$ cat src/rtl/fft_pkg.sv
// ---------------------------------------------------------------------------
// fft_pkg
// Shared definitions for the in-place radix-2 DIT FFT butterfly scheduler:
//   - default transform geometry (N, LOG2N, BF_LAT)
//   - scheduler state encoding
//   - bfly_addr(): maps (stage, butterfly index) to the two sample addresses
//     and the twiddle index used by the DFT2 unit.
// ---------------------------------------------------------------------------
package fft_pkg;

    localparam int N_DEF      = 8;
    localparam int LOG2N_DEF  = 3;
    localparam int BF_LAT_DEF = 1;

    typedef enum logic [1:0] {
        IDLE  = 2'd0,
        RUN   = 2'd1,
        DRAIN = 2'd2,
        DONE  = 2'd3
    } state_t;

    // Full-width result; callers truncate to LOG2N bits.
    typedef struct packed {
        logic [31:0] addr_a;
        logic [31:0] addr_b;
        logic [31:0] tw_idx;
    } bfly_addr_t;

    // Stage s pairs samples that are span = 2^s apart. Butterfly k sits at
    // offset pos inside group grp; each group covers 2*span samples.
    // The twiddle exponent is pos scaled up to the N-point twiddle table.
    // For s > log2n-1 the shift amount wraps and the twiddle becomes 0; such
    // stage values are never issued.
    function automatic bfly_addr_t bfly_addr(input int unsigned log2n,
                                             input int unsigned s,
                                             input int unsigned k);
        int unsigned span;
        int unsigned pos;
        int unsigned grp;
        bfly_addr_t  r;
        span     = 32'd1 << s;
        pos      = k & (span - 32'd1);
        grp      = k >> s;
        r.addr_a = grp * 32'd2 * span + pos;
        r.addr_b = r.addr_a + span;
        r.tw_idx = pos << (log2n - 32'd1 - s);
        return r;
    endfunction

endpackage

$ cat src/rtl/fft_addr_gen.sv
// ---------------------------------------------------------------------------
// fft_addr_gen
// Purely combinational butterfly address generator.
// Ports:
//   stage   in   LOG2N    FFT stage 0..LOG2N-1
//   k       in   LOG2N-1  butterfly index within the stage 0..N/2-1
//   addr_a  out  LOG2N    upper-leg sample address
//   addr_b  out  LOG2N    lower-leg sample address (addr_a + 2^stage)
//   tw_idx  out  LOG2N    twiddle index for the DFT2 unit
// ---------------------------------------------------------------------------
module fft_addr_gen
    import fft_pkg::*;
#(
    parameter int LOG2N = LOG2N_DEF
) (
    input  logic [LOG2N-1:0] stage,
    input  logic [LOG2N-2:0] k,
    output logic [LOG2N-1:0] addr_a,
    output logic [LOG2N-1:0] addr_b,
    output logic [LOG2N-1:0] tw_idx
);

    bfly_addr_t res;

    always_comb begin
        res    = bfly_addr(LOG2N, 32'(stage), 32'(k));
        addr_a = LOG2N'(res.addr_a);
        addr_b = LOG2N'(res.addr_b);
        tw_idx = LOG2N'(res.tw_idx);
    end

endmodule

$ cat src/rtl/fft_bfly_scheduler.sv
// ---------------------------------------------------------------------------
// fft_bfly_scheduler
// Sequences an in-place N-point radix-2 DIT FFT through a single shared DFT2
// butterfly: N/2 butterflies per stage, LOG2N stages, a BF_LAT-cycle drain
// between stages so that a stage never reads a sample before the previous
// stage's write to it has landed.
// Ports:
//   clk                 rising-edge clock
//   rst                 asynchronous active-high reset (aborts, no done)
//   start               transform request, sampled only while idle
//   busy                high while butterflies are issued or draining
//   done                one-cycle pulse after the last write-back
//   stage               current stage
//   bf_valid            a butterfly is issued this cycle
//   rd_addr_a/rd_addr_b sample RAM read addresses for the butterfly
//   tw_idx              twiddle index for the DFT2, valid with bf_valid
//   wr_en               write the DFT2 results back
//   wr_addr_a/wr_addr_b write addresses (read addresses delayed BF_LAT)
// ---------------------------------------------------------------------------
module fft_bfly_scheduler
    import fft_pkg::*;
#(
    parameter int N      = N_DEF,
    parameter int LOG2N  = LOG2N_DEF,
    parameter int BF_LAT = BF_LAT_DEF
) (
    input  logic             clk,
    input  logic             rst,
    input  logic             start,
    output logic             busy,
    output logic             done,
    output logic [LOG2N-1:0] stage,
    output logic             bf_valid,
    output logic [LOG2N-1:0] rd_addr_a,
    output logic [LOG2N-1:0] rd_addr_b,
    output logic [LOG2N-1:0] tw_idx,
    output logic             wr_en,
    output logic [LOG2N-1:0] wr_addr_a,
    output logic [LOG2N-1:0] wr_addr_b
);

    localparam int KW = LOG2N - 1;
    localparam int DW = (BF_LAT > 1) ? $clog2(BF_LAT) : 1;
    localparam int WW = 1 + 2 * LOG2N;

    localparam logic [KW-1:0]    K_LAST = KW'(N / 2 - 1);
    localparam logic [LOG2N-1:0] S_LAST = LOG2N'(LOG2N - 1);
    localparam logic [DW-1:0]    D_LAST = DW'(BF_LAT - 1);

    state_t           state_reg;
    logic [KW-1:0]    k_reg;
    logic [LOG2N-1:0] stage_reg;
    logic [DW-1:0]    drain_reg;

    // Address generator looks one butterfly ahead so the read address,
    // twiddle and bf_valid can all be registered together.
    logic [LOG2N-1:0] gen_stage;
    logic [KW-1:0]    gen_k;
    logic [LOG2N-1:0] gen_a;
    logic [LOG2N-1:0] gen_b;
    logic [LOG2N-1:0] gen_tw;

    always_comb begin
        gen_stage = '0;
        gen_k     = '0;
        case (state_reg)
            RUN: begin
                gen_stage = stage_reg;
                gen_k     = k_reg + 1'b1;
            end
            DRAIN: begin
                gen_stage = stage_reg + 1'b1;
                gen_k     = '0;
            end
            default: begin
                gen_stage = '0;
                gen_k     = '0;
            end
        endcase
    end

    fft_addr_gen #(
        .LOG2N (LOG2N)
    ) u_addr_gen (
        .stage  (gen_stage),
        .k      (gen_k),
        .addr_a (gen_a),
        .addr_b (gen_b),
        .tw_idx (gen_tw)
    );

    always_ff @(posedge clk or posedge rst) begin
        if (rst) begin
            state_reg <= IDLE;
            k_reg     <= '0;
            stage_reg <= '0;
            drain_reg <= '0;
            busy      <= 1'b0;
            done      <= 1'b0;
            bf_valid  <= 1'b0;
            rd_addr_a <= '0;
            rd_addr_b <= '0;
            tw_idx    <= '0;
        end else begin
            case (state_reg)
                IDLE: begin
                    if (start) begin
                        state_reg <= RUN;
                        k_reg     <= '0;
                        stage_reg <= '0;
                        busy      <= 1'b1;
                        bf_valid  <= 1'b1;
                        rd_addr_a <= gen_a;
                        rd_addr_b <= gen_b;
                        tw_idx    <= gen_tw;
                    end
                end
                RUN: begin
                    if (k_reg == K_LAST) begin
                        state_reg <= DRAIN;
                        k_reg     <= '0;
                        drain_reg <= '0;
                        bf_valid  <= 1'b0;
                    end else begin
                        k_reg     <= k_reg + 1'b1;
                        rd_addr_a <= gen_a;
                        rd_addr_b <= gen_b;
                        tw_idx    <= gen_tw;
                    end
                end
                DRAIN: begin
                    if (drain_reg == D_LAST) begin
                        drain_reg <= '0;
                        if (stage_reg == S_LAST) begin
                            state_reg <= DONE;
                            stage_reg <= '0;
                            busy      <= 1'b0;
                            done      <= 1'b1;
                        end else begin
                            state_reg <= RUN;
                            stage_reg <= stage_reg + 1'b1;
                            bf_valid  <= 1'b1;
                            rd_addr_a <= gen_a;
                            rd_addr_b <= gen_b;
                            tw_idx    <= gen_tw;
                        end
                    end else begin
                        drain_reg <= drain_reg + 1'b1;
                    end
                end
                DONE: begin
                    state_reg <= IDLE;
                    done      <= 1'b0;
                end
                default: begin
                    state_reg <= IDLE;
                end
            endcase
        end
    end

    assign stage = stage_reg;

    // Write-back delay line: tap 0 captures the issued butterfly, the last
    // tap lines up with the DFT2 result BF_LAT cycles later.
    for (genvar gi = 0; gi < BF_LAT; gi++) begin : g_dly
        logic [WW-1:0] tap_reg;
        if (gi == 0) begin : g_head
            always_ff @(posedge clk or posedge rst) begin
                if (rst) begin
                    tap_reg <= '0;
                end else begin
                    tap_reg <= {bf_valid, rd_addr_a, rd_addr_b};
                end
            end
        end else begin : g_body
            always_ff @(posedge clk or posedge rst) begin
                if (rst) begin
                    tap_reg <= '0;
                end else begin
                    tap_reg <= g_dly[gi-1].tap_reg;
                end
            end
        end
    end

    assign {wr_en, wr_addr_a, wr_addr_b} = g_dly[BF_LAT-1].tap_reg;

endmodule

$ cat config.mk
export PLATFORM = asap7
export DESIGN_NAME = fft_bfly_scheduler
export DESIGN_NICKNAME = d
export VERILOG_FILES = /design/src/rtl/fft_pkg.sv /design/src/rtl/fft_addr_gen.sv /design/src/rtl/fft_bfly_scheduler.sv
export SDC_FILE = /design/constraint.sdc
export NUM_CORES = 1
export LEC_CHECK = 0
export BUFFER_PORTS_ARGS = -buffer_cell BUFx2_ASAP7_75t_R
export CORE_MARGIN = 1
export CORE_UTILIZATION = 44
export CORNER = WC
export DETAILED_ROUTE_END_ITERATION = 6
export PLACE_DENSITY = 0.69
export SYNTH_ARGS = -nofsm -noshare
export SYNTH_HDL_FRONTEND = slang
export SYNTH_SLANG_ARGS = --single-unit
$ cat constraint.sdc
# times in ps, capacitances in fF
create_clock -name clk -period 360 [get_ports clk]
set_clock_uncertainty 10 [all_clocks]
set_input_delay 108 -clock clk [delete_from_list [all_inputs] [get_ports clk]]
set_output_delay 108 -clock clk [all_outputs]
set_load 3 [all_outputs]
==> run metrics, run 1 <==
status complete, but fails checks; violated checks setup timing; final hold slack 77.2 ps; CP top delay family flip-flops; CP max stage cell DFFASRHQNx1; buffer depth of the longest clock path 2; # port buffers 23; FF+latch area 9.48 um2; max reg flops 7; vias in the first global route 1341; ant diodes 0; Vias 1466; Static Leak 328 nW; vias per cell 5.55; CP Buf/Inv Count 3; min cycle time layout 379 ps; Slew headroom 47.3%; Data arrival, critical path 261 ps; Syn-to-layout area delta 41.5%; critical path launch point type register; Final Wtd Congestion 0.487; Placed Instances 230; clock latency on the worst-skew pair 74 ps; die height 8.66 um; period utilization 105%; DR iter-0 viols 24; Detail Route Antenna Nets 0; Fin. Hold Viols 0; Syn Inst Count 130; chip width 8.66 um; Worst-path clk slew 64 ps; M4 WL 26 um; fill cell count 224; peak supply drop 3340 uV; WL/cell 1.37 um; flops & latches, synth 25; grt total ovfl 0; Mean Syn Cell Area 0.150 um2; CP Cell Sequence BUFx6f > INVx5 > BUFx6f; Sink Count 25; post-synth top area share 48.6%; M2 Routed Length 138 um; die footprint 75.0 um2; Placeable Area 42.7 um2; Post-Layout Cell Count 264; clk root buf BUFx2; Area contributors post-synth DFFASRHQNx1 (49%), OA21x2 (5.8%), INVx1 (5.2%), AO211x2 (3.6%), AO21x1 (3.6%); Yosys top cell by area DFFASRHQNx1; io pins 25; Worst Tran Pin Value 169 ps; largest net degree at the start of global routing 26; Critical Path RT 242 ps; Ys Warns 1; area of the multi-input gates 7.71 um2; f_max 2640 MHz; Setup crit end kind output port; pwr/cell area 14400 mW/mm2; most frequent CP cell BUFx6f; post-route worst setup slack -18.6 ps; first-pass GRT wire length 594 um; num rows 24; total track usage 6.05%; M3 Wirelength 190 um; TritonRoute pass-1 iters 2; DP HPWL 251 um; sequential-to-total area share from yosys stat 48.6%; Synth cell types 33; nets@finish 220; Overall Power 0.398 mW; CP max FO 2; final setup fails 6; Hold Path Class primary input to asynchronous set/reset pin; DRC violations left 0; post-synthesis instance area 19.5 um2; CTS buffer count 3; kind of critical path register to output port; initial core utilization 45.7%; share of cells above drive strength 1 51.4%; htree depth 1; Total Wirelength 361 um; max incr delay on CP 113 ps; Pins Over Slew Limit 0; max-cap violations 0; CTS tree built; RSZ-0062 raised after global routing true
[cell usage in the layout (no fill, tap or decap), drive strengths merged]
cell type | synthesis | layout
BUF | 11 | 73
AOI211 | 2 | 2
AOI22 | 1 | 1
NAND2 | 3 | 3
AO22 | 1 | 1
TIEHI | 1 | 25
DFFASRHQN | 25 | 25
NOR2 | 1 | 1
OR3 | 4 | 4
XOR2 | 1 | 1
AO32 | 2 | 2
OA21 | 11 | 11
AO221 | 2 | 2
OAI22 | 1 | 1
OA31 | 2 | 2
AND4 | 4 | 4
AND2 | 3 | 3
AO211 | 3 | 3
OA211 | 1 | 1
INV | 26 | 26
OR4 | 1 | 1
OAI21 | 4 | 4
AOI21 | 2 | 2
AND3 | 6 | 6
TIELO | 1 | 1
AO21 | 8 | 8
OR2 | 2 | 2
AND5 | 1 | 1
[through the flow]
step           cell area [um2]  setup WS (ps)  setup TNS [ps]  utilization, %
3_3_place_gp              23.7          -9.86           -21.1            55.6
6_report                  27.6          -18.6           -54.1            64.7
5_1_grt                   27.6          -28.0            -129            64.7
4_1_cts                   26.3          -17.2           -53.1            61.5
2_1_floorplan             20.6          -14.2           -14.8               -
3_5_place_dp              23.7          -16.4           -56.7            55.6
[routing by layer]
| layer | global-route usage, % | part of all wire (%) | vias up |
|---|---|---|---|
| M7 | 0 | 0 | - |
| M6 | 0 | 0 | 0 |
| M5 | 1.82 | 1.7 | 0 |
| M4 | 1.96 | 7.2 | 9 |
| M3 | 12.5 | 53 | 66 |
| M2 | 13.1 | 38 | 813 |
| M1 | - | - | 578 |
[cell usage after synthesis (all sizes together)]
library cell / instances
AOI21: 2
TIEHI: 1
AO22: 1
OA31: 2
BUF: 11
OA211: 1
OAI21: 4
AOI22: 1
AO221: 2
AND5: 1
OR3: 4
AO21: 8
DFFASRHQN: 25
OR2: 2
TIELO: 1
AO211: 3
AOI211: 2
AND4: 4
XOR2: 1
OA21: 11
AND2: 3
NAND2: 3
INV: 26
AO32: 2
AND3: 6
OR4: 1
OAI22: 1
NOR2: 1
[kinds of logic after synthesis]
group / share of synthesized area, %
simple gates: 11.7
xor+xnor: 0.822
buf+inv: 12.4
compound gates: 26.0
flops: 48.6
other cells: 0.448
[final timing paths]
check,from,endpoint,slack (ps),cells past startpoint
min in group clk,rd_addr_b[1]$_DFFE_PP0P_,g_dly[0].tap_reg[1]$_DFF_PP0_,86,2
worst min-delay path,rst,g_dly[0].tap_reg[4]$_DFF_PP0_,77,3
max in group asynchronous,rst,done$_DFFE_PP0P_,216,3
worst max-delay path,stage[1]$_DFFE_PP0P_,stage[1],-19,3
worst min register to register,rd_addr_b[1]$_DFFE_PP0P_,g_dly[0].tap_reg[1]$_DFF_PP0_,86,2
worst max register to register,stage[1]$_DFFE_PP0P_,tw_idx[1]$_DFFE_PP0P_,-3,6
[tightest hold or removal path: stages]
cell and delay [ps]:
BUFx2 23, INVx1 10, BUFx2 79
[area by class of cell]
class                           instances  share of cell area (%)
Timing Repair Buffer                   69                    21.5
Tie cell                               26                    4.12
Multi-Input combinational cell         66                    27.9
Sequential cell                        25                    34.3
Clock buffer                            4                    1.53
Inverter                               26                    5.49
Tap cell                               48                    5.07
[repair_timing]
action / 4_1_cts / 5_1_grt
pin swaps: 3 / 5
hold buffers: 0 / 0
endpoints found under the setup margin: 19 / 22
setup buffers: 17 / 15
gates resized for setup: 36 / 14
[where the power goes]
part	internal (mW)	total, mW	switching [mW]	leakage [nW]
clock	0.0159	0.0347	0.0188	7.07
sequential	0.0978	0.111	0.0128	57.2
combinational	0.130	0.252	0.123	263
(Power assumes the default switching activity.)
==> run 2: changes to the inputs <==
- PLACE_DENSITY: 0.69 -> 0.66
- clock period: 360 -> 393 ps (I/O delays scaled with it)
==> run metrics, run 2 (synthesis results as in run 1) <==
chip width 8.66 um (unchanged); Overall Power 0.316 mW (-20%); Critical Path RT 265 ps (+23 ps); area of the multi-input gates 7.52 um2 (-2.5%); max-cap violations 0 (unchanged); Hold Path Class register to register; Vias 1344 (-8.3%); RSZ-0062 raised after global routing true; P_int 0.187 mW (-23%); Worst Reg-to-Reg Cells 5 (-1); beginning of the critical path stage[0]$_DFFE_PP0P_; CTS tree built; Worst-path clk slew 61 ps (-3 ps); die footprint 75.0 um2 (unchanged); first-pass GRT wire length 565 um (-4.9%); vias in the first global route 1240 (-7.5%); commonest cells after routing, fill and taps aside BUFx2 (38), DFFASRHQNx1 (25), TIEHIx1 (25); worst reg2reg setup slack 13 ps (+15 ps); clk root buf BUFx2; CP Buf/Inv Count 3 (unchanged); critical path launch point type register; CP Capture Point stage[0]; Static Leak 258 nW (-21%); CP max FO 2 (unchanged); f_max 2600 MHz; io pins 25 (unchanged); Final Wtd Congestion 0.481 (-1.3%); Net Sw Frac 40.9% (+2.1 points); htree depth 1 (unchanged); num rows 24 (unchanged); DP HPWL 254 um (+1.3%); vias per cell 5.67 (+2.1%); CP Cell Sequence BUFx6f > INVx5 > BUFx6f; nets@finish 193 (-12%); Setup crit end kind output port; CP top delay family flip-flops; clock latency on the worst-skew pair 73 ps (about the same); Reg power frac 32.0% (+4.2 points); final setup fails 0 (-6); # port buffers 23 (unchanged); period utilization 97.7%; CP max stage cell DFFASRHQNx1; buffer depth of the longest clock path 2 (unchanged); ant diodes 0 (unchanged); Fin. Hold Viols 0 (unchanged); DRC violations left 0 (unchanged); max incr delay on CP 111 ps (-2 ps); Gate power share 60.1% (-3.4 points); kind of critical path register to output port; min cycle time layout 384 ps; Sink Count 25 (unchanged); die height 8.66 um (unchanged); Detail Route Antenna Nets 0 (unchanged); DR iter-0 viols 60 (+150%); share of cells above drive strength 1 39.2% (-12 points); Placeable Area 42.7 um2 (unchanged); TritonRoute pass-1 iters 3 (+1); max reg flops 7 (unchanged); largest net degree at the start of global routing 26 (unchanged); Worst Tran Pin Value 166 ps (-2.16 ps); status finished, final reports clean; Data arrival, critical path 256 ps (-5 ps); setup TNS 0 ps (+54.1 ps); R2R Path Start state_reg[0]$_DFFE_PP0P_; most frequent CP cell BUFx6f; Sw Pwr 0.129 mW (-16%); hold_buf cts 0 (unchanged); Syn-to-layout area delta 26.4%; initial core utilization 45.7% (unchanged); pwr/cell area 12800 mW/mm2 (-11%); WL/cell 1.46 um (+6.8%); Slew headroom 48.0% (+0.68 points); peak supply drop 2850 uV (-15%); Critical R2R Capture rd_addr_b[2]$_DFFE_PP0P_; most common cell after layout, fill and taps aside BUFx2; grt total ovfl 0 (unchanged); fill cell count 235 (+4.9%); WP depth 3 (unchanged); total track usage 5.80% (-0.25 points); clock network power share 7.8% (-0.9 points); CTS buffer count 3 (unchanged); Total Wirelength 346 um (-4.2%); Pins Over Slew Limit 0 (unchanged); FF+latch area 9.48 um2 (unchanged)
==> run 2: metal layers <==
metal	wire length, um	track usage, %
M7	0	0
M6	0	0
M5	8	2.17
M4	27	1.80
M3	175	11.5
M2	134	12.8
==> run 2: worst min path at each step <==
stage	to	cells past startpoint	startpoint	slack (ps)
floorplan	done$_DFFE_PP0P_	1	done$_DFFE_PP0P_	74
global route	g_dly[0].tap_reg[3]$_DFF_PP0_	1	rd_addr_a[0]$_DFFE_PP0P_	65
global placement	g_dly[0].tap_reg[5]$_DFF_PP0_	1	rd_addr_a[2]$_DFFE_PP0P_	66
detailed placement	g_dly[0].tap_reg[3]$_DFF_PP0_	1	rd_addr_a[0]$_DFFE_PP0P_	66
finish	g_dly[0].tap_reg[3]$_DFF_PP0_	1	rd_addr_a[0]$_DFFE_PP0P_	64
CTS	g_dly[0].tap_reg[3]$_DFF_PP0_	1	rd_addr_a[0]$_DFFE_PP0P_	64
==> run 2: per-stage QoR <==
stage	cells	hold slack (ps)	util [%]	setup WS, ps	instance area [um2]
after floorplan	154	74.5	-	7.71	20.6
after detailed placement	225	66.0	54.7	24.4	23.4
after global routing	237	65.2	57.8	-1.40	24.7
after CTS	235	64.2	57.4	0.530	24.5
after global placement	225	66.2	54.7	30.6	23.4
final	237	63.5	57.8	9.06	24.7
==> run 2: worst reg2reg max path, stage delays in order (launching register included) <==
cell	delay, ps
DFFASRHQNx1	130
INVx6	38
OA211x2	53
BUFx2	45
AO211x2	40
OA31x2	39
==> run 2: area by class of cell <==
class                      count  area share, %
sequential                    25           38.4
multi-input combinational     66           30.5
timing repair buffer          42           14.1
tap                           48           5.68
inverter                      26           5.50
tie                           26           4.61
clock buffer                   4           1.18
==> run 2: power by group through the flow <==
stage                     logic [mW]  registers (mW)  clock network [mW]
after global placement         0.179           0.103                   0
after CTS                      0.190           0.101              0.0258
after detailed placement       0.181           0.103                   0
final                          0.190           0.101              0.0248
after floorplan                0.157           0.101                   0
after global routing           0.199           0.103              0.0270
==> run 2: what timing repair did <==
item | in CTS | in global routing
endpoints found under the setup margin | 3 | 3
pin swaps | 0 | 0
gates resized for setup | 17 | 1
setup buffers | 6 | 3
==> run 3: changes to the inputs <==
- PLACE_DENSITY: 0.66 -> 0.69
- SLEW_MARGIN: default -> 10
==> run metrics, run 3 (synthesis results as in run 1) <==
setup TNS 0 ps (unchanged); critical path launch point type register; Syn-to-layout area delta 27.0%; Static Leak 256 nW (-0.99%); max incr delay on CP 111 ps (about the same); most common cell after layout, fill and taps aside BUFx2; max reg flops 7 (unchanged); vias in the first global route 1277 (+3.0%); min cycle time layout 391 ps (+7.12 ps); beginning of the critical path stage[2]$_DFFE_PP0P_; Pins Over Slew Limit 0 (unchanged); CP Buf/Inv Count 3 (unchanged); CP top delay family flip-flops; io pins 25 (unchanged); largest net degree at the start of global routing 26 (unchanged); ant diodes 0 (unchanged); area of the multi-input gates 7.54 um2 (+0.19%); hold path startpoint rd_addr_b[1]$_DFFE_PP0P_; share of cells above drive strength 1 40.3% (+1.2 points); FF+latch area 9.48 um2 (unchanged); kind of critical path register to output port; final setup fails 0 (unchanged); Data arrival, critical path 263 ps (+7 ps); R2R Path Start state_reg[0]$_DFFE_PP0P_; RSZ-0062 raised after global routing true; fin area 24.8 um2 (+0.47%); status finished, final reports clean; max-cap violations 0 (unchanged); Worst-path clk slew 65 ps (+4 ps); Hold Path Class register to register; Placeable Area 42.7 um2 (unchanged); die footprint 75.0 um2 (unchanged); CP max stage cell DFFASRHQNx1; CTS buffer count 3 (unchanged); DR iter-0 viols 60 (unchanged); first-pass GRT wire length 568 um (+0.53%); chip width 8.66 um (unchanged); Detail Route Antenna Nets 0 (unchanged); DP HPWL 266 um (+4.4%); htree depth 1 (unchanged); nets@finish 195 (+1.0%); peak supply drop 2550 uV (-11%); total track usage 5.85% (+0.050 points); DRC violations left 0 (unchanged); Sink Count 25 (unchanged); Final Wtd Congestion 0.483 (+0.33%); WL/cell 1.43 um (-2.0%); commonest cells after routing, fill and taps aside BUFx2 (42), DFFASRHQNx1 (25), TIEHIx1 (25); Total Wirelength 342 um (-1.2%); grt total ovfl 0 (unchanged); pwr/cell area 13200 mW/mm2 (+2.5%); pre-CTS setup slack 26.5 ps (+2.16 ps); fill cell count 233 (-0.85%); CP max FO 2 (unchanged); initial core utilization 45.7% (unchanged); period utilization 99.5% (+1.8 points); Fin. Hold Viols 0 (unchanged); CTS tree built; die height 8.66 um (unchanged); Critical Path RT 265 ps (about the same); Vias 1343 (-0.074%); CP Cell Sequence BUFx3 > INVx4 > BUFx6f; Setup crit end kind output port; Overall Power 0.326 mW (+3.0%); f_max 2560 MHz (-1.8%); buffer depth of the longest clock path 2 (unchanged); num rows 24 (unchanged); TritonRoute pass-1 iters 2 (-1); clk root buf BUFx2; Area after DPL 23.3 um2 (about the same); Worst Tran Pin Value 163 ps (-3.72 ps); # port buffers 23 (unchanged); Slew headroom 49.2% (+1.2 points); post-route worst setup slack 1.95 ps (-7.12 ps); hold_buf cts 0 (unchanged); vias per cell 5.62 (-0.91%); clock latency on the worst-skew pair 74 ps (about the same)
-- run 3: per-stage QoR --
stage / instances / hold WS (ps) / util [%]
2_1_floorplan: 154 / 74.5 / -
3_3_place_gp: 226 / 65.7 / 54.7
3_5_place_dp: 226 / 66.2 / 54.7
4_1_cts: 235 / 62.2 / 57.3
5_1_grt: 239 / 65.3 / 58.0
6_report: 239 / 63.1 / 58.0
-- run 3: worst paths after layout --
path | endpoint | slack [ps] | cells after the start
setup / recovery | stage[2] | 2 | 3
hold / removal | g_dly[0].tap_reg[1]$_DFF_PP0_ | 63 | 1
setup reg to reg | rd_addr_b[1]$_DFFE_PP0P_ | 18 | 5
hold reg to reg | g_dly[0].tap_reg[1]$_DFF_PP0_ | 63 | 1
max in group asynchronous | state_reg[1]$_DFFE_PP0P_ | 243 | 3
min in group asynchronous | rd_addr_b[1]$_DFFE_PP0P_ | 86 | 3
-- run 3: cell type report --
class,count,area share [%]
Multi-Input combinational cell,66,30.4
Clock buffer,4,1.71
Sequential cell,25,38.3
Timing Repair Buffer,44,13.9
Inverter,26,5.41
Tap cell,48,5.65
Tie cell,26,4.59
-- run 3: metal layers --
layer | wire length (um) | GRT usage [%] | up-vias
M7 | 0 | 0 | -
M6 | 0 | 0 | 0
M5 | 8 | 2.05 | 0
M4 | 30 | 2.23 | 10
M3 | 173 | 11.7 | 57
M2 | 130 | 12.5 | 748
M1 | - | - | 528
-- run 3: repair_timing --
action | 4_1_cts | 5_1_grt
resized for setup | 14 | 1
endpoints found under the hold margin | 0 | 0
setup buffers | 5 | 4
gates cloned | 0 | 0
endpoints found under the setup margin | 3 | 5
-- run 3: power by group --
group / total (mW) / switching (mW) / internal [mW]
Sequential: 0.103 / 0.0132 / 0.0896
Clock: 0.0318 / 0.0172 / 0.0146
Combinational: 0.191 / 0.101 / 0.0905
Total: 0.326 / 0.131 / 0.195
